[config.mk]
export PLATFORM = asap7
export DESIGN_NAME = mem_arbiter
export DESIGN_NICKNAME = d
export VERILOG_FILES = /design/src/rtl/cpu_pkg.sv /design/src/rtl/arb_rr2.sv /design/src/rtl/mem_arbiter.sv
export SDC_FILE = /design/constraint.sdc
export NUM_CORES = 1
export LEC_CHECK = 0
export ABC_AREA = 1
export BUFFER_PORTS_ARGS = -buffer_cell BUFx2_ASAP7_75t_R
export CORE_MARGIN = 0.5
export CORE_UTILIZATION = 25
export CORNER = TC
export CTS_CLUSTER_DIAMETER = 15
export DETAILED_ROUTE_END_ITERATION = 12
export SLEW_MARGIN = 15
export SYNTH_ARGS = -nofsm -noshare
export SYNTH_HDL_FRONTEND = slang
export SYNTH_SLANG_ARGS = --single-unit
[constraint.sdc]
# times in ps, capacitances in fF
create_clock -name clk -period 220 [get_ports clk]
set_input_delay 11 -clock clk [delete_from_list [all_inputs] [get_ports clk]]
set_output_delay 11 -clock clk [all_outputs]
set_load 3 [all_outputs]
[src/rtl/cpu_pkg.sv]
// Shared CPU definitions: arbiter state encoding, requester IDs and default bus widths.
package cpu_pkg;

  localparam int unsigned DEFAULT_ADDR_W = 32;
  localparam int unsigned DEFAULT_DATA_W = 32;

  typedef logic [1:0] arb_state_t;

  localparam arb_state_t IDLE      = 2'd0;
  localparam arb_state_t ISSUE     = 2'd1;
  localparam arb_state_t WAIT_RESP = 2'd2;

  localparam logic REQ_I = 1'b0;
  localparam logic REQ_D = 1'b1;

endpackage

[src/rtl/arb_rr2.sv]
// Two-way round-robin picker: on a tie the port that did not win last time is chosen.
module arb_rr2
  import cpu_pkg::*;
(
  input  logic [1:0] req,
  input  logic       last,
  output logic [1:0] gnt
);

  assign gnt[REQ_I] = req[REQ_I] & (~req[REQ_D] | (last == REQ_D));
  assign gnt[REQ_D] = req[REQ_D] & (~req[REQ_I] | (last == REQ_I));

endmodule

[src/rtl/mem_arbiter.sv]
// Shares one memory port between instruction fetch and load/store with one transaction
// in flight, round-robin on contention and a bounded wait for the memory response.
module mem_arbiter
  import cpu_pkg::*;
#(
  parameter int unsigned ADDR_W  = DEFAULT_ADDR_W,
  parameter int unsigned DATA_W  = DEFAULT_DATA_W,
  parameter int unsigned TIMEOUT = 255
) (
  input  logic                clk,
  input  logic                reset_n,
  input  logic                i_req,
  input  logic [ADDR_W-1:0]   i_addr,
  output logic                i_gnt,
  output logic                i_rvalid,
  output logic [DATA_W-1:0]   i_rdata,
  output logic                i_err,
  input  logic                d_req,
  input  logic                d_we,
  input  logic [ADDR_W-1:0]   d_addr,
  input  logic [DATA_W-1:0]   d_wdata,
  input  logic [DATA_W/8-1:0] d_wstrb,
  output logic                d_gnt,
  output logic                d_rvalid,
  output logic [DATA_W-1:0]   d_rdata,
  output logic                d_err,
  output logic                mem_req,
  output logic                mem_we,
  output logic [ADDR_W-1:0]   mem_addr,
  output logic [DATA_W-1:0]   mem_wdata,
  output logic [DATA_W/8-1:0] mem_wstrb,
  input  logic                mem_ready,
  input  logic                mem_rvalid,
  input  logic [DATA_W-1:0]   mem_rdata
);

  localparam int unsigned STRB_W = DATA_W / 8;
  localparam int unsigned CNT_W  = 8;

  arb_state_t         state_q, state_nxt;
  logic               last_q, last_nxt;
  logic               owner_q, owner_nxt;
  logic [CNT_W-1:0]   cnt_q, cnt_nxt;
  logic [1:0]         pick;

  logic               mem_req_nxt, mem_we_nxt;
  logic [ADDR_W-1:0]  mem_addr_nxt;
  logic [DATA_W-1:0]  mem_wdata_nxt;
  logic [STRB_W-1:0]  mem_wstrb_nxt;
  logic               i_rvalid_nxt, i_err_nxt, d_rvalid_nxt, d_err_nxt;
  logic [DATA_W-1:0]  i_rdata_nxt, d_rdata_nxt;
  logic               resp_fire, resp_err;
  logic [DATA_W-1:0]  resp_data;

  arb_rr2 u_rr (
    .req  ({d_req, i_req}),
    .last (last_q),
    .gnt  (pick)
  );

  // Grants are combinational and suppressed while reset is asserted.
  assign i_gnt = reset_n & (state_q == IDLE) & pick[REQ_I];
  assign d_gnt = reset_n & (state_q == IDLE) & pick[REQ_D];

  // Next-state, command latch, timeout and response routing.
  always_comb begin
    state_nxt     = state_q;
    last_nxt      = last_q;
    owner_nxt     = owner_q;
    cnt_nxt       = cnt_q;
    mem_req_nxt   = mem_req;
    mem_we_nxt    = mem_we;
    mem_addr_nxt  = mem_addr;
    mem_wdata_nxt = mem_wdata;
    mem_wstrb_nxt = mem_wstrb;
    i_rvalid_nxt  = 1'b0;
    i_err_nxt     = 1'b0;
    i_rdata_nxt   = i_rdata;
    d_rvalid_nxt  = 1'b0;
    d_err_nxt     = 1'b0;
    d_rdata_nxt   = d_rdata;
    resp_fire     = 1'b0;
    resp_err      = 1'b0;
    resp_data     = '0;

    case (state_q)
      IDLE: begin
        if (|pick) begin
          owner_nxt   = pick[REQ_D] ? REQ_D : REQ_I;
          last_nxt    = owner_nxt;
          state_nxt   = ISSUE;
          mem_req_nxt = 1'b1;
          if (pick[REQ_D]) begin
            mem_we_nxt    = d_we;
            mem_addr_nxt  = d_addr;
            mem_wdata_nxt = d_wdata;
            mem_wstrb_nxt = d_wstrb;
          end else begin
            mem_we_nxt    = 1'b0;
            mem_addr_nxt  = i_addr;
            mem_wdata_nxt = '0;
            mem_wstrb_nxt = '0;
          end
        end
      end
      ISSUE: begin
        if (mem_ready) begin
          state_nxt   = WAIT_RESP;
          mem_req_nxt = 1'b0;
          cnt_nxt     = '0;
        end
      end
      WAIT_RESP: begin
        cnt_nxt = cnt_q + CNT_W'(1);
        // A response landing on the timeout cycle wins over the error.
        if (mem_rvalid || (cnt_q == CNT_W'(TIMEOUT - 1))) begin
          resp_fire = 1'b1;
          resp_err  = ~mem_rvalid;
          resp_data = (mem_rvalid && !mem_we) ? mem_rdata : '0;
          state_nxt = IDLE;
        end
      end
      default: state_nxt = IDLE;
    endcase

    if (resp_fire) begin
      if (owner_q == REQ_D) begin
        d_rvalid_nxt = 1'b1;
        d_err_nxt    = resp_err;
        d_rdata_nxt  = resp_data;
      end else begin
        i_rvalid_nxt = 1'b1;
        i_err_nxt    = resp_err;
        i_rdata_nxt  = resp_data;
      end
    end
  end

  always_ff @(posedge clk or negedge reset_n) begin
    if (!reset_n) begin
      state_q   <= IDLE;
      last_q    <= REQ_I;
      owner_q   <= REQ_I;
      cnt_q     <= '0;
      mem_req   <= 1'b0;
      mem_we    <= 1'b0;
      mem_addr  <= '0;
      mem_wdata <= '0;
      mem_wstrb <= '0;
      i_rvalid  <= 1'b0;
      i_err     <= 1'b0;
      i_rdata   <= '0;
      d_rvalid  <= 1'b0;
      d_err     <= 1'b0;
      d_rdata   <= '0;
    end else begin
      state_q   <= state_nxt;
      last_q    <= last_nxt;
      owner_q   <= owner_nxt;
      cnt_q     <= cnt_nxt;
      mem_req   <= mem_req_nxt;
      mem_we    <= mem_we_nxt;
      mem_addr  <= mem_addr_nxt;
      mem_wdata <= mem_wdata_nxt;
      mem_wstrb <= mem_wstrb_nxt;
      i_rvalid  <= i_rvalid_nxt;
      i_err     <= i_err_nxt;
      i_rdata   <= i_rdata_nxt;
      d_rvalid  <= d_rvalid_nxt;
      d_err     <= d_err_nxt;
      d_rdata   <= d_rdata_nxt;
    end
  end

endmodule

==> impl_table.tex, run 1 <==
\begin{tabular}{lr}
\hline
Metric & Value \\
\hline
\multicolumn{2}{l}{\textbf{Status}} \\
Status & finished, violations left \\
Failing checks & negative setup slack \\
\multicolumn{2}{l}{\textbf{Synth}} \\
Leading area contributor after synthesis & DFFASRHQNx1\_ASAP7\_75t\_R \\
Synthesized area divided by synthesized cell count & 0.146 µm² \\
Cell types with the largest area share after synthesis & DFFASRHQNx1\_ASAP7\_75t\_R (50\%), NOR2x1\_ASAP7\_75t\_R (11\%), AOI21x1\_ASAP7\_75t\_R (11\%) \\
Gate count of the mapped netlist & 770 \\
Yosys synthesis warning count & 1 \\
Share of synthesized registers carrying an async set or reset & 100\% \\
Number of distinct library cells after synthesis & 27 \\
Most frequently used cell type in the post-synthesis netlist & INVx1\_ASAP7\_75t\_R \\
Area share of the leading cell type in the synthesized netlist & 50.4\% \\
Flip-flop cell with the highest count after synthesis & DFFASRHQNx1\_ASAP7\_75t\_R \\
Flops \& latches, synth & 149 \\
Synth Cell Area & 112 µm² \\
Sequential fraction of the synthesis area & 50.4\% \\
Commonest cells post-synth & INVx1\_ASAP7\_75t\_R (153), DFFASRHQNx1\_ASAP7\_75t\_R (149), NOR2x1\_ASAP7\_75t\_R (141), AOI21x1\_ASAP7\_75t\_R (101), NAND2x1\_ASAP7\_75t\_R (42) \\
\multicolumn{2}{l}{\textbf{Pwr}} \\
Maximum ir drop on the vdd rail & 10000 µV \\
Static leakage & 167 nW \\
Pwr per Cell Area & 25200 nW/µm² \\
Sequential share of power & 28.9\% \\
Final Power & 5.11 mW \\
Int Power & 2.99 mW \\
Gate power share & 56.5\% \\
Net switching component of the power & 2.12 mW \\
Switching part of the total power & 41.5\% \\
Clock network fraction of design power & 14.6\% \\
\multicolumn{2}{l}{\textbf{Detailed routing}} \\
First-iteration detailed-routing DRC count & 165 \\
DRT Wirelength & 3.96 mm \\
Number of vias in the routed layout & 11696 \\
Number of remaining DRC errors & 0 \\
Routed wl M3 & 2.00 mm \\
Number of detailed-route iterations in the first pass & 4 \\
M4 wire length & 486 µm \\
Vias per std cell & 5.98 \\
Average detailed-routed wire length per instance & 2.02 µm \\
Antenna-violating nets left & 0 \\
M2 Wirelength & 1.36 mm \\
\multicolumn{2}{l}{\textbf{Clocking}} \\
Number of buffers on the longest clock path & 2 \\
Clock latency on the worst-skew pair & 89 ps \\
Clock tree from TritonCTS & done \\
CTS H-tree lvls & 4 \\
Clk Tree Root Cell & BUFx4\_ASAP7\_75t\_R \\
Number of sinks driven by the clock tree & 149 \\
Clock buffers created by TritonCTS & 17 \\
Clk slew on worst S/H paths & 16 ps \\
\multicolumn{2}{l}{\textbf{Worst setup path}} \\
Startpoint type of the worst setup path & flip-flop \\
Worst path slowest cell & DFFASRHQNx1\_ASAP7\_75t\_R \\
Endpoint class of the critical path & primary output \\
Launch point of the worst reg-to-reg path & cnt\_q[0] \\
CP max stage delay & 75 ps \\
Cell family with the largest share of critical-path delay & flip-flops \\
Crit path required time & 209 ps \\
Crit path from & owner\_q \\
Critical setup path kind & flip-flop to primary output \\
Critical path fanouts, max & 2 \\
CP arrival & 271 ps \\
Most repeated library cell on the critical path & INVx6\_ASAP7\_75t\_R \\
Buffers \& Inverters on Critical Path & 3 \\
Series of cell instances along the critical path & INVx6 > AO21x2 > INVx6 > AND4x2 > BUFx6f \\
\multicolumn{2}{l}{\textbf{Timing}} \\
Minimum setup slack in the final design & -62.3 ps \\
Achievable clock frequency & 3.54 GHz \\
Min Tclk post-route & 282 ps \\
Number of hold-slack violations in the final timing report & 0 \\
Worst Clk Skew & 6.38 ps \\
Tightest slew margin relative to the limit & 47.9\% \\
Sum of negative setup slack & -5339 ps \\
Transition time at the pin with the least slew margin & 167 ps \\
Final max-slew violation count & 0 \\
Unrepaired setup endpoints after global routing & yes \\
Post-route clock period utilization & 128\% \\
Setup-violating endpoint count in the final report & 141 \\
\multicolumn{2}{l}{\textbf{Placement}} \\
Global placer's final weighted congestion & 0.531 \\
Sum of net half-perimeters after detailed placement & 2.08 mm \\
Number of buffer cells added on primary ports & 278 \\
\multicolumn{2}{l}{\textbf{Die}} \\
I/O pin cnt & 279 \\
X dimension of the die & 22.2 µm \\
Placement row count & 78 \\
Area of the die & 492 µm² \\
Overall die height & 22.2 µm \\
Core footprint & 445 µm² \\
Starting density of the core & 25.2\% \\
\multicolumn{2}{l}{\textbf{Global routing}} \\
Grt total ovfl & 0 \\
Pin count of the biggest net entering global routing & 53 \\
Vias in the first global route & 9973 \\
GRT Resource Usage Total & 8.39\% \\
First-pass GRT wire length & 5.12 mm \\
\multicolumn{2}{l}{\textbf{Cells and area}} \\
Growth of design area from synthesis to finish & 80.8\% \\
\# diodes & 0 \\
Fraction of layout cells with a size suffix above 1 & 58.9\% \\
\# nets final & 1926 \\
Final core area utilization & 45.6\% \\
\multicolumn{2}{l}{\textbf{Worst hold path}} \\
Classification of the worst-slack hold path & input port to flip-flop \\
Start point of the worst min-delay path & mem\_rvalid \\
\multicolumn{2}{l}{\textbf{Job}} \\
Total of max-cap violations & 0 \\
\hline
\end{tabular}
[repair_timing]
item	4_1_cts	5_1_grt
endpoints found under the setup margin	148	149
endpoints found under the hold margin	295	70
hold buffers	289	224
setup buffers	31	4
pin swaps	49	42
cloned	22	3
resized for setup	144	53
[power groups by stage]
stage | Combinational (mW) | Sequential (mW) | Clock [mW]
global placement | 2.31 | 1.48 | 0
global route | 3.02 | 1.49 | 0.790
floorplan | 1.74 | 1.47 | 0
finish | 2.89 | 1.48 | 0.746
CTS | 2.71 | 1.47 | 0.764
detailed placement | 2.32 | 1.49 | 0
[worst reg2reg max path, stage by stage (launching register included)]
cell	delay (ps)
DFFASRHQNx1_ASAP7_75t_R	66
INVx2_ASAP7_75t_R	14
NOR2x1_ASAP7_75t_R	12
NAND2x1_ASAP7_75t_R	16
OAI21x1_ASAP7_75t_R	19
BUFx6f_ASAP7_75t_R	24
NAND3x2_ASAP7_75t_R	17
BUFx6f_ASAP7_75t_R	26
BUFx12f_ASAP7_75t_R	21
NOR2x1_ASAP7_75t_R	22
NOR2x1_ASAP7_75t_R	12
[cells in the final DEF (no fill, tap or decap), drive strengths merged]
| cell type | n |
|---|---|
| AND4 | 1 |
| AND3 | 33 |
| OR3 | 2 |
| NAND2 | 42 |
| INV | 167 |
| DFFASRHQN | 149 |
| AND5 | 1 |
| OAI21 | 7 |
| NOR2 | 142 |
| NAND3 | 3 |
| AO21 | 6 |
| XOR2 | 1 |
| AND2 | 3 |
| AOI22 | 32 |
| BUF | 923 |
| TIEHI | 149 |
| AOI21 | 101 |
| AO22 | 38 |
[final cells by class]
type	instances	area, µm²
well taps	156	4.55
tie cells	149	6.52
repair buffers	900	74.5
multi-input cells	412	48.4
clock buffers	23	4.17
flip-flops and latches	149	56.5
clock inverters	9	0.831
inverters	158	7.22
fillers	1945	242
[kinds of logic (layout without fill, tap and decap cells)]
family                    Yosys count  count (layout)  synth area share [%]
and+or+nand+nor                   227             227                  18.2
buffers and inverters             208            1090                  10.6
AOI/OAI and AO/OA                 184             184                  20.6
DFF                               149             149                  50.4
other                               1             149                0.0390
xor gates and xnor gates            1               1                 0.143
[routing by layer]
layer / up-vias / GRT usage (%) / part of all wire (%)
M7: - / 0 / 0
M6: 0 / 0 / 0
M5: 0 / 1.97 / 2.8
M4: 156 / 2.75 / 12
M3: 975 / 16.7 / 51
M2: 6274 / 19.7 / 34
M1: 4291 / - / -
[through the flow]
step           cells  instance area [µm²]  hold WS [ps]  setup WS, ps
5_1_grt         1956                  203         0.999         -75.9
2_1_floorplan    918                  122         -10.2         -37.3
4_1_cts         1728                  184         -58.6         -68.2
6_report        1956                  203          8.08         -62.3
3_5_place_dp    1356                  145          33.7         -31.5
3_3_place_gp    1356                  145          33.5         -28.5
[registers in the layout (all words and copies together), names as in the netlist, 2 cells and up]
register and flops:
cnt_q 8, d_rdata 32, i_rdata 32, mem_addr 32, mem_wdata 32, mem_wstrb 4, state_q 2
[path summary, 6_finish.rpt]
kind,slack (ps),to,depth (start not counted)
min,8,i_err,6
max in group asynchronous,141,d_rdata[16],6
min in group asynchronous,8,d_rdata[17],5
max,-62,d_gnt,5
min reg2reg,58,mem_addr[20],1
max reg2reg,-50,i_rdata[12],10
Note: power is estimated with default switching activity, not from simulation.
==> run 2, diff against run 1 <==
--- a/config.mk
+++ b/config.mk
@@ -7,6 +7,7 @@
 export LEC_CHECK = 0
 export ABC_AREA = 1
 export BUFFER_PORTS_ARGS = -buffer_cell BUFx2_ASAP7_75t_R
+export CORE_ASPECT_RATIO = 1.4
 export CORE_MARGIN = 0.5
 export CORE_UTILIZATION = 25
 export CORNER = TC
==> run 2 against run 1 <==
  * The flow still finishes with violations (negative setup slack)
  * Count of clock-buffer cells in the layout is 4 lower
  * Via count down 7.4%
  * Core utilization down 1.2 points
  * Die area increased by 0.12%
  * Critical path depth grew 2
  * Sequential share of layout area rose by 0.91 points
  * Largest power group unchanged
  * Highest routed layer unchanged
  * Sequential power barely moved
  * Total power up 0.21%
  * Clock skew down 1.7 ps
  * Clock power rose by 28%
  * Largest cell class unchanged
  * Worst setup slack got worse by 5.1 ps
  * Global-route usage is 0.13 points lower
==> impl_table.tex, run 2 (same netlist as run 1, synthesis figures left out) <==
\begin{tabular}{lr}
\hline
Metric & Value \\
\hline
\multicolumn{2}{l}{\textbf{Timing}} \\
Minimum hold slack & 4.73 ps (was 8.08 ps) \\
Post-route clock period utilization & 131\% (was 128\%) \\
Worst Clk Skew & 4.71 ps (was 6.38 ps) \\
Unrepaired setup endpoints after global routing & yes (unchanged) \\
Achievable clock frequency & 3.48 GHz (was 3.54 GHz) \\
Final max-slew violation count & 0 (unchanged) \\
Transition time at the pin with the least slew margin & 260 ps (was 167 ps) \\
Number of hold-slack violations in the final timing report & 0 (unchanged) \\
Tightest slew margin relative to the limit & 18.8\% (was 47.9\%) \\
Minimum setup slack in the final design & -67.5 ps (was -62.3 ps) \\
Min Tclk post-route & 287 ps (was 282 ps) \\
Setup-violating endpoint count in the final report & 147 (was 141) \\
\multicolumn{2}{l}{\textbf{Pwr}} \\
Maximum ir drop on the vdd rail & 8840 µV (was 10000 µV) \\
Final Power & 5.12 mW (was 5.11 mW) \\
Static leakage & 162 nW (was 167 nW) \\
Pwr per Cell Area & 26100 nW/µm² (was 25200 nW/µm²) \\
\multicolumn{2}{l}{\textbf{Clocking}} \\
Clk Tree Root Cell & BUFx8\_ASAP7\_75t\_R (was BUFx4\_ASAP7\_75t\_R) \\
Clock latency on the worst-skew pair & 78 ps (was 89 ps) \\
Clock tree from TritonCTS & done (unchanged) \\
CTS H-tree lvls & 4 (unchanged) \\
Number of sinks driven by the clock tree & 149 (unchanged) \\
Clock buffers created by TritonCTS & 17 (unchanged) \\
Clk slew on worst S/H paths & 13 ps (was 16 ps) \\
Number of buffers on the longest clock path & 2 (unchanged) \\
\multicolumn{2}{l}{\textbf{Cells and area}} \\
Leading cell types in the layout, fill and taps excluded & BUFx2\_ASAP7\_75t\_R (671), DFFASRHQNx1\_ASAP7\_75t\_R (149), TIEHIx1\_ASAP7\_75t\_R (149), INVx1\_ASAP7\_75t\_R (148), AOI21x1\_ASAP7\_75t\_R (101) (was BUFx2\_ASAP7\_75t\_R (791), INVx1\_ASAP7\_75t\_R (149), DFFASRHQNx1\_ASAP7\_75t\_R (149), TIEHIx1\_ASAP7\_75t\_R (149), AOI21x1\_ASAP7\_75t\_R (101)) \\
Growth of design area from synthesis to finish & 75.1\% (was 80.8\%) \\
\# nets final & 1806 (was 1926) \\
Area of all placed cells without fillers & 196 µm² (was 203 µm²) \\
\# diodes & 0 (unchanged) \\
Fraction of layout cells with a size suffix above 1 & 55.9\% (was 58.9\%) \\
Final core area utilization & 44.3\% (was 45.6\%) \\
Most common library cell in the layout ignoring fill and taps & BUFx2\_ASAP7\_75t\_R (unchanged) \\
\multicolumn{2}{l}{\textbf{Worst setup path}} \\
Endpoint class of the critical path & flip-flop (was primary output) \\
Most repeated library cell on the critical path & BUFx3\_ASAP7\_75t\_R (was INVx6\_ASAP7\_75t\_R) \\
Critical setup path kind & flip-flop to flip-flop (was flip-flop to primary output) \\
Critical path fanouts, max & 31 (was 2) \\
Crit path required time & 276 ps (was 209 ps) \\
Worst path slowest cell & DFFASRHQNx1\_ASAP7\_75t\_R (unchanged) \\
CP max stage delay & 61 ps (was 75 ps) \\
Buffers \& Inverters on Critical Path & 4 (was 3) \\
Cell family with the largest share of critical-path delay & buffers and inverters (was flip-flops) \\
Startpoint type of the worst setup path & flip-flop (unchanged) \\
Series of cell instances along the critical path & BUFx3 > INVx6 > AO21x2 > BUFx3 > BUFx12f > NAND2x2 > AOI22x1 (was INVx6 > AO21x2 > INVx6 > AND4x2 > BUFx6f) \\
CP arrival & 343 ps (was 271 ps) \\
\multicolumn{2}{l}{\textbf{Worst hold path}} \\
Classification of the worst-slack hold path & input port to flip-flop (unchanged) \\
\multicolumn{2}{l}{\textbf{Die}} \\
X dimension of the die & 18.9 µm (was 22.2 µm) \\
Placement row count & 92 (was 78) \\
Area of the die & 492 µm² (about the same) \\
Starting density of the core & 25.3\% (was 25.2\%) \\
Core footprint & 443 µm² (was 445 µm²) \\
Overall die height & 26.1 µm (was 22.2 µm) \\
I/O pin cnt & 279 (unchanged) \\
\multicolumn{2}{l}{\textbf{Detailed routing}} \\
Vias per std cell & 5.81 (was 5.98) \\
Number of detailed-route iterations in the first pass & 5 (was 4) \\
DRT Wirelength & 3.50 mm (was 3.96 mm) \\
Number of remaining DRC errors & 0 (unchanged) \\
Average detailed-routed wire length per instance & 1.88 µm (was 2.02 µm) \\
Number of vias in the routed layout & 10828 (was 11696) \\
Antenna-violating nets left & 0 (unchanged) \\
First-iteration detailed-routing DRC count & 133 (was 165) \\
\multicolumn{2}{l}{\textbf{Placement}} \\
Sum of net half-perimeters after detailed placement & 2.06 mm (was 2.08 mm) \\
Area post-placement & 147 µm² (was 145 µm²) \\
Global placer's final weighted congestion & 0.550 (was 0.531) \\
Number of buffer cells added on primary ports & 278 (unchanged) \\
Post-Place Worst Slack & -36.3 ps (was -31.5 ps) \\
\multicolumn{2}{l}{\textbf{Global routing}} \\
Grt total ovfl & 0 (unchanged) \\
First-pass GRT wire length & 5.13 mm (was 5.12 mm) \\
GRT Resource Usage Total & 8.26\% (was 8.39\%) \\
Pin count of the biggest net entering global routing & 92 (was 53) \\
Vias in the first global route & 9936 (was 9973) \\
\multicolumn{2}{l}{\textbf{Status}} \\
Status & finished, violations left (unchanged) \\
Failing checks & negative setup slack (unchanged) \\
\multicolumn{2}{l}{\textbf{Job}} \\
Total of max-cap violations & 0 (unchanged) \\
\hline
\end{tabular}
run 2: cell count changes in the layout (fill, tap and decap cells not counted), sizes merged:
| cell | delta |
|---|---|
| BUF | -124 |
| INV | +3 |
| CKINVDC | +1 |
run 2: worst reg2reg max path: cells and delay by family (launching register included):
family | cells | stage delay [ps]
AOI/OAI and AO/OA | 2 | 47
buffers and inverters | 4 | 89
DFF | 1 | 61
and+or+nand+nor | 1 | 68
run 2: final cells by class:
type                       instances  area, µm²
fill                            2000        246
clock inverter                    13       1.41
timing repair buffer             780       64.8
clock buffer                      19       5.58
inverter                         158       7.23
tap                              184       5.37
tie                              149       6.52
multi-input combinational        412       48.8
sequential                       149       56.5
run 2: repair_timing:
action,in CTS,in global routing
setup buffers,33,8
hold buffers,296,99
pin swaps,40,31
endpoints found under the setup margin,146,150
hold endpoints to repair,213,60
resized for setup,119,67
cloned,15,0
run 2: metal layers:
metal | GRT usage [%] | up-vias | wire (µm)
M3 | 17.6 | 760 | 1790
M7 | 0 | - | 0
M6 | 0 | 0 | 0
M5 | 2.26 | 0 | 90
M1 | - | 4051 | -
M4 | 2.90 | 120 | 358
M2 | 17.5 | 5897 | 1260
run 2: final timing paths:
path                               from            end  slack (ps)  cells past startpoint
setup / recovery                owner_q   mem_addr[30]         -67                      7
hold / removal               d_wdata[4]   mem_wdata[4]           5                      5
setup reg to reg                owner_q   mem_addr[30]         -67                      7
hold reg to reg            mem_addr[10]   mem_addr[10]          58                      1
max in group asynchronous       reset_n   mem_addr[23]          48                      6
min in group asynchronous       reset_n  mem_wdata[20]          18                      5
run 2: power breakdown:
| group | leakage (nW) | total, mW | internal (mW) | switching, mW |
|---|---|---|---|---|
| clock | 10.2 | 0.957 | 0.566 | 0.391 |
| sequential | 25.1 | 1.48 | 1.31 | 0.162 |
| combinational | 126 | 2.69 | 1.13 | 1.56 |
run 2: stage by stage:
stage	setup TNS, ps	cells
3_3_place_gp	-3299	1391
6_report	-5889	1864
5_1_grt	-6934	1864
4_1_cts	-5209	1767
3_5_place_dp	-3566	1391
2_1_floorplan	-2856	918
==> run 3, diff against run 2 <==
--- a/config.mk
+++ b/config.mk
@@ -5,7 +5,7 @@
 export SDC_FILE = /design/constraint.sdc
 export NUM_CORES = 1
 export LEC_CHECK = 0
-export ABC_AREA = 1
+export ABC_CLOCK_PERIOD_IN_PS = 220
 export BUFFER_PORTS_ARGS = -buffer_cell BUFx2_ASAP7_75t_R
 export CORE_ASPECT_RATIO = 1.4
 export CORE_MARGIN = 0.5
==> run 3 against run 2 <==
  * The flow still finishes with violations (negative setup slack)
  * Worst setup slack better by 25 ps
  * Flip-flop and latch count unchanged
  * Maximum frequency grew 9.6%
  * Critical path depth fell by 2
  * Final area is 14% lower
  * Count of clock-buffer cells in the layout grew 4
  * Synthesized cell count is 18% lower
  * Critical path type unchanged
  * Largest cell class is now flip-flops and latches
==> impl_table.tex, run 3 <==
\begin{tabular}{lr}
\hline
Metric & Value \\
\hline
\multicolumn{2}{l}{\textbf{Status}} \\
Status & finished, violations left (unchanged) \\
Failing checks & negative setup slack (unchanged) \\
\multicolumn{2}{l}{\textbf{Synth}} \\
Share of synthesized registers carrying an async set or reset & 100\% (unchanged) \\
Flip-flop cell with the highest count after synthesis & DFFASRHQNx1\_ASAP7\_75t\_R (unchanged) \\
Area fraction in compound gates after synthesis & 24.6\% (was 20.6\%) \\
Area share of the leading cell type in the synthesized netlist & 58.2\% (was 50.4\%) \\
Most frequently used cell type in the post-synthesis netlist & INVx1\_ASAP7\_75t\_R (unchanged) \\
Sequential fraction of the synthesis area & 58.2\% (was 50.4\%) \\
Number of distinct library cells after synthesis & 23 (was 27) \\
Fraction of the mapped netlist area in adder cells & 0\% (unchanged) \\
Yosys synthesis warning count & 1 (unchanged) \\
Commonest cells post-synth & INVx1\_ASAP7\_75t\_R (152), DFFASRHQNx1\_ASAP7\_75t\_R (149), AO32x1\_ASAP7\_75t\_R (64), BUFx2\_ASAP7\_75t\_R (44) (was INVx1\_ASAP7\_75t\_R (153), DFFASRHQNx1\_ASAP7\_75t\_R (149), NOR2x1\_ASAP7\_75t\_R (141), AOI21x1\_ASAP7\_75t\_R (101), NAND2x1\_ASAP7\_75t\_R (42)) \\
Synth Cell Area & 97.0 µm² (was 112 µm²) \\
Main combinational cell family by area after synthesis & compound AO/OA/AOI/OAI gates (unchanged) \\
Leading area contributor after synthesis & DFFASRHQNx1\_ASAP7\_75t\_R (unchanged) \\
Flops \& latches, synth & 149 (unchanged) \\
Cell types with the largest area share after synthesis & DFFASRHQNx1\_ASAP7\_75t\_R (58\%), AO32x1\_ASAP7\_75t\_R (7.7\%), INVx1\_ASAP7\_75t\_R (6.9\%) (was DFFASRHQNx1\_ASAP7\_75t\_R (50\%), NOR2x1\_ASAP7\_75t\_R (11\%), AOI21x1\_ASAP7\_75t\_R (11\%)) \\
Xor/xnor share of the synthesized area & 0.331\% (was 0.143\%) \\
Synthesized area divided by synthesized cell count & 0.153 µm² (was 0.146 µm²) \\
Gate count of the mapped netlist & 634 (was 770) \\
Basic-gate share of the synthesized area counting and, or, nand and nor cells & 5.98\% (was 18.2\%) \\
\multicolumn{2}{l}{\textbf{Global routing}} \\
Grt total ovfl & 0 (unchanged) \\
GRT Resource Usage Total & 8.14\% (was 8.26\%) \\
First-pass GRT wire length & 4.43 mm (was 5.13 mm) \\
Pin count of the biggest net entering global routing & 67 (was 92) \\
Vias in the first global route & 9082 (was 9936) \\
\multicolumn{2}{l}{\textbf{Clocking}} \\
Number of buffers on the longest clock path & 2 (unchanged) \\
Clock latency on the worst-skew pair & 78 ps (about the same) \\
Number of sinks driven by the clock tree & 149 (unchanged) \\
Clock buffers created by TritonCTS & 17 (unchanged) \\
Clk slew on worst S/H paths & 13 ps (about the same) \\
Clk Tree Root Cell & BUFx8\_ASAP7\_75t\_R (unchanged) \\
Clock tree from TritonCTS & done (unchanged) \\
CTS H-tree lvls & 4 (unchanged) \\
\multicolumn{2}{l}{\textbf{Detailed routing}} \\
Number of remaining DRC errors & 0 (unchanged) \\
M2 Wirelength & 1.01 mm (was 1.26 mm) \\
Average detailed-routed wire length per instance & 1.87 µm (was 1.88 µm) \\
M4 wire length & 295 µm (was 358 µm) \\
Routed wl M3 & 1.62 mm (was 1.79 mm) \\
First-iteration detailed-routing DRC count & 162 (was 133) \\
DRT Wirelength & 3.02 mm (was 3.50 mm) \\
Vias per std cell & 5.95 (was 5.81) \\
Number of vias in the routed layout & 9607 (was 10828) \\
Highest signal layer in the routed design & M5 (unchanged) \\
Number of detailed-route iterations in the first pass & 4 (was 5) \\
Antenna-violating nets left & 0 (unchanged) \\
\multicolumn{2}{l}{\textbf{Die}} \\
Placement row count & 86 (was 92) \\
Area of the die & 429 µm² (was 492 µm²) \\
I/O pin cnt & 279 (unchanged) \\
Core footprint & 385 µm² (was 443 µm²) \\
X dimension of the die & 17.7 µm (was 18.9 µm) \\
Overall die height & 24.3 µm (was 26.1 µm) \\
Starting density of the core & 25.2\% (was 25.3\%) \\
\multicolumn{2}{l}{\textbf{Pwr}} \\
Maximum ir drop on the vdd rail & 13100 µV (was 8840 µV) \\
Static leakage & 131 nW (was 162 nW) \\
Final Power & 4.69 mW (was 5.12 mW) \\
Pwr per Cell Area & 27700 nW/µm² (was 26100 nW/µm²) \\
\multicolumn{2}{l}{\textbf{Timing}} \\
Number of hold-slack violations in the final timing report & 0 (unchanged) \\
Achievable clock frequency & 3.81 GHz (was 3.48 GHz) \\
Min Tclk post-route & 262 ps (was 287 ps) \\
Unrepaired setup endpoints after global routing & yes (unchanged) \\
Setup-violating endpoint count in the final report & 146 (was 147) \\
Tightest slew margin relative to the limit & 57.0\% (was 18.8\%) \\
Transition time at the pin with the least slew margin & 138 ps (was 260 ps) \\
Post-route clock period utilization & 119\% (was 131\%) \\
Minimum setup slack in the final design & -42.4 ps (was -67.5 ps) \\
Worst Clk Skew & 5.55 ps (was 4.71 ps) \\
Final max-slew violation count & 0 (unchanged) \\
\multicolumn{2}{l}{\textbf{Cells and area}} \\
Filler cells & 1771 (was 2000) \\
Most common library cell in the layout ignoring fill and taps & BUFx2\_ASAP7\_75t\_R (unchanged) \\
\# nets final & 1569 (was 1806) \\
Final core area utilization & 44.0\% (was 44.3\%) \\
Growth of design area from synthesis to finish & 74.5\% (was 75.1\%) \\
\# diodes & 0 (unchanged) \\
Fraction of layout cells with a size suffix above 1 & 59.5\% (was 55.9\%) \\
Leading cell types in the layout, fill and taps excluded & BUFx2\_ASAP7\_75t\_R (586), DFFASRHQNx1\_ASAP7\_75t\_R (149), TIEHIx1\_ASAP7\_75t\_R (149), INVx1\_ASAP7\_75t\_R (148), AO32x1\_ASAP7\_75t\_R (64) (was BUFx2\_ASAP7\_75t\_R (671), DFFASRHQNx1\_ASAP7\_75t\_R (149), TIEHIx1\_ASAP7\_75t\_R (149), INVx1\_ASAP7\_75t\_R (148), AOI21x1\_ASAP7\_75t\_R (101)) \\
\multicolumn{2}{l}{\textbf{Worst setup path}} \\
Launch point of the worst reg-to-reg path & cnt\_q[5] (was owner\_q) \\
Crit path required time & 288 ps (was 276 ps) \\
CP arrival & 331 ps (was 343 ps) \\
Critical path fanouts, max & 12 (was 31) \\
Critical setup path kind & flip-flop to flip-flop (unchanged) \\
Crit path from & cnt\_q[5] (was owner\_q) \\
Terminus of the critical flop-to-flop path & i\_rdata[2] (was mem\_addr[30]) \\
Setup slack of the worst register-to-register path & -42 ps (was -67 ps) \\
Worst reg2reg path depth & 5 (was 7) \\
Startpoint type of the worst setup path & flip-flop (unchanged) \\
Endpoint class of the critical path & flip-flop (unchanged) \\
\multicolumn{2}{l}{\textbf{Placement}} \\
Global placer's final weighted congestion & 0.541 (was 0.550) \\
Sum of net half-perimeters after detailed placement & 1.84 mm (was 2.06 mm) \\
Number of buffer cells added on primary ports & 278 (unchanged) \\
\multicolumn{2}{l}{\textbf{Worst hold path}} \\
Sink of the worst hold path & mem\_addr[10] (was mem\_wdata[4]) \\
Classification of the worst-slack hold path & input port to flip-flop (unchanged) \\
Hold Path Depth & 4 (was 5) \\
Start point of the worst min-delay path & d\_addr[10] (was d\_wdata[4]) \\
\multicolumn{2}{l}{\textbf{Job}} \\
Total of max-cap violations & 0 (unchanged) \\
\hline
\end{tabular}
[run 3: cell count changes after synthesis, sizes merged, moves of 3 or more]
| cell | previous run | this run |
|---|---|---|
| AND3 | 33 | 3 |
| AO21 | 6 | 39 |
| AO32 | 0 | 64 |
| AOI21 | 101 | 0 |
| AOI22 | 32 | 0 |
| INV | 158 | 152 |
| NAND2 | 42 | 37 |
| NAND3 | 3 | 0 |
| NOR2 | 142 | 8 |
| OA21 | 0 | 33 |
| OA211 | 0 | 36 |
| OR2 | 0 | 3 |
| OR3 | 2 | 6 |
[run 3: how the worst max path moves through the flow]
stage | cells after the start | endpoint
2_1_floorplan | 5 | d_rdata[23]
3_3_place_gp | 5 | d_rdata[23]
3_5_place_dp | 5 | i_rdata[26]
4_1_cts | 4 | i_gnt
5_1_grt | 5 | i_rdata[5]
6_report | 5 | i_rdata[2]
[run 3: cells by family after synthesis]
group,after synthesis
buffers and inverters,203
AND/OR/NAND/NOR,65
AO/OA/AOI/OAI,214
other,1
flip-flops,149
XOR/XNOR,2
[run 3: layout make-up]
cell class | instances | area (µm²) | area share [%]
clock buffer | 23 | 6.31 | 3.73
inverter | 152 | 6.72 | 3.97
tie | 149 | 6.52 | 3.85
tap | 172 | 5.02 | 2.96
multi-input combinational | 281 | 32.1 | 19.0
timing repair buffer | 680 | 55.3 | 32.7
clock inverter | 9 | 0.802 | 0.474
sequential | 149 | 56.5 | 33.4
[run 3: per-layer routing]
layer,vias to the layer above,global-route usage [%]
M1,3589,-
M2,5185,16.5
M3,692,18.0
M4,141,2.50
M5,0,2.43
M6,0,0
M7,-,0
[run 3: power by group]
part	internal (mW)	switching [mW]	leakage [nW]
sequential	1.20	0.165	24.5
clock	0.620	0.366	10.8
combinational	1.17	1.17	96.2
[run 3: repair_timing]
item / in CTS / in global routing
hold buffers: 261 / 48
gates cloned: 11 / 5
setup buffers: 24 / 12
pin swaps: 19 / 13
gates resized for setup: 106 / 53
endpoints found under the setup margin: 144 / 148
endpoints found under the hold margin: 249 / 40
[run 3: critical path, stage by stage (launching register included)]
cell	delay [ps]
DFFASRHQNx1_ASAP7_75t_R	60
OR3x1_ASAP7_75t_R	36
OR5x1_ASAP7_75t_R	58
AO21x2_ASAP7_75t_R	41
BUFx6f_ASAP7_75t_R	26
AO32x1_ASAP7_75t_R	31
[run 3: metrics by stage]
| stage | setup TNS (ps) | setup slack [ps] | cells | instance area (µm²) | hold WS, ps |
|---|---|---|---|---|---|
| after floorplan | -4574 | -50.1 | 782 | 104 | -10.2 |
| after global placement | -3087 | -36.7 | 1228 | 130 | 21.6 |
| after detailed placement | -3065 | -37.1 | 1228 | 130 | 21.9 |
| after CTS | -4468 | -42.1 | 1555 | 163 | -18.8 |
| after global routing | -6012 | -48.5 | 1615 | 169 | -0.0790 |
| final | -5029 | -42.4 | 1615 | 169 | 2.58 |
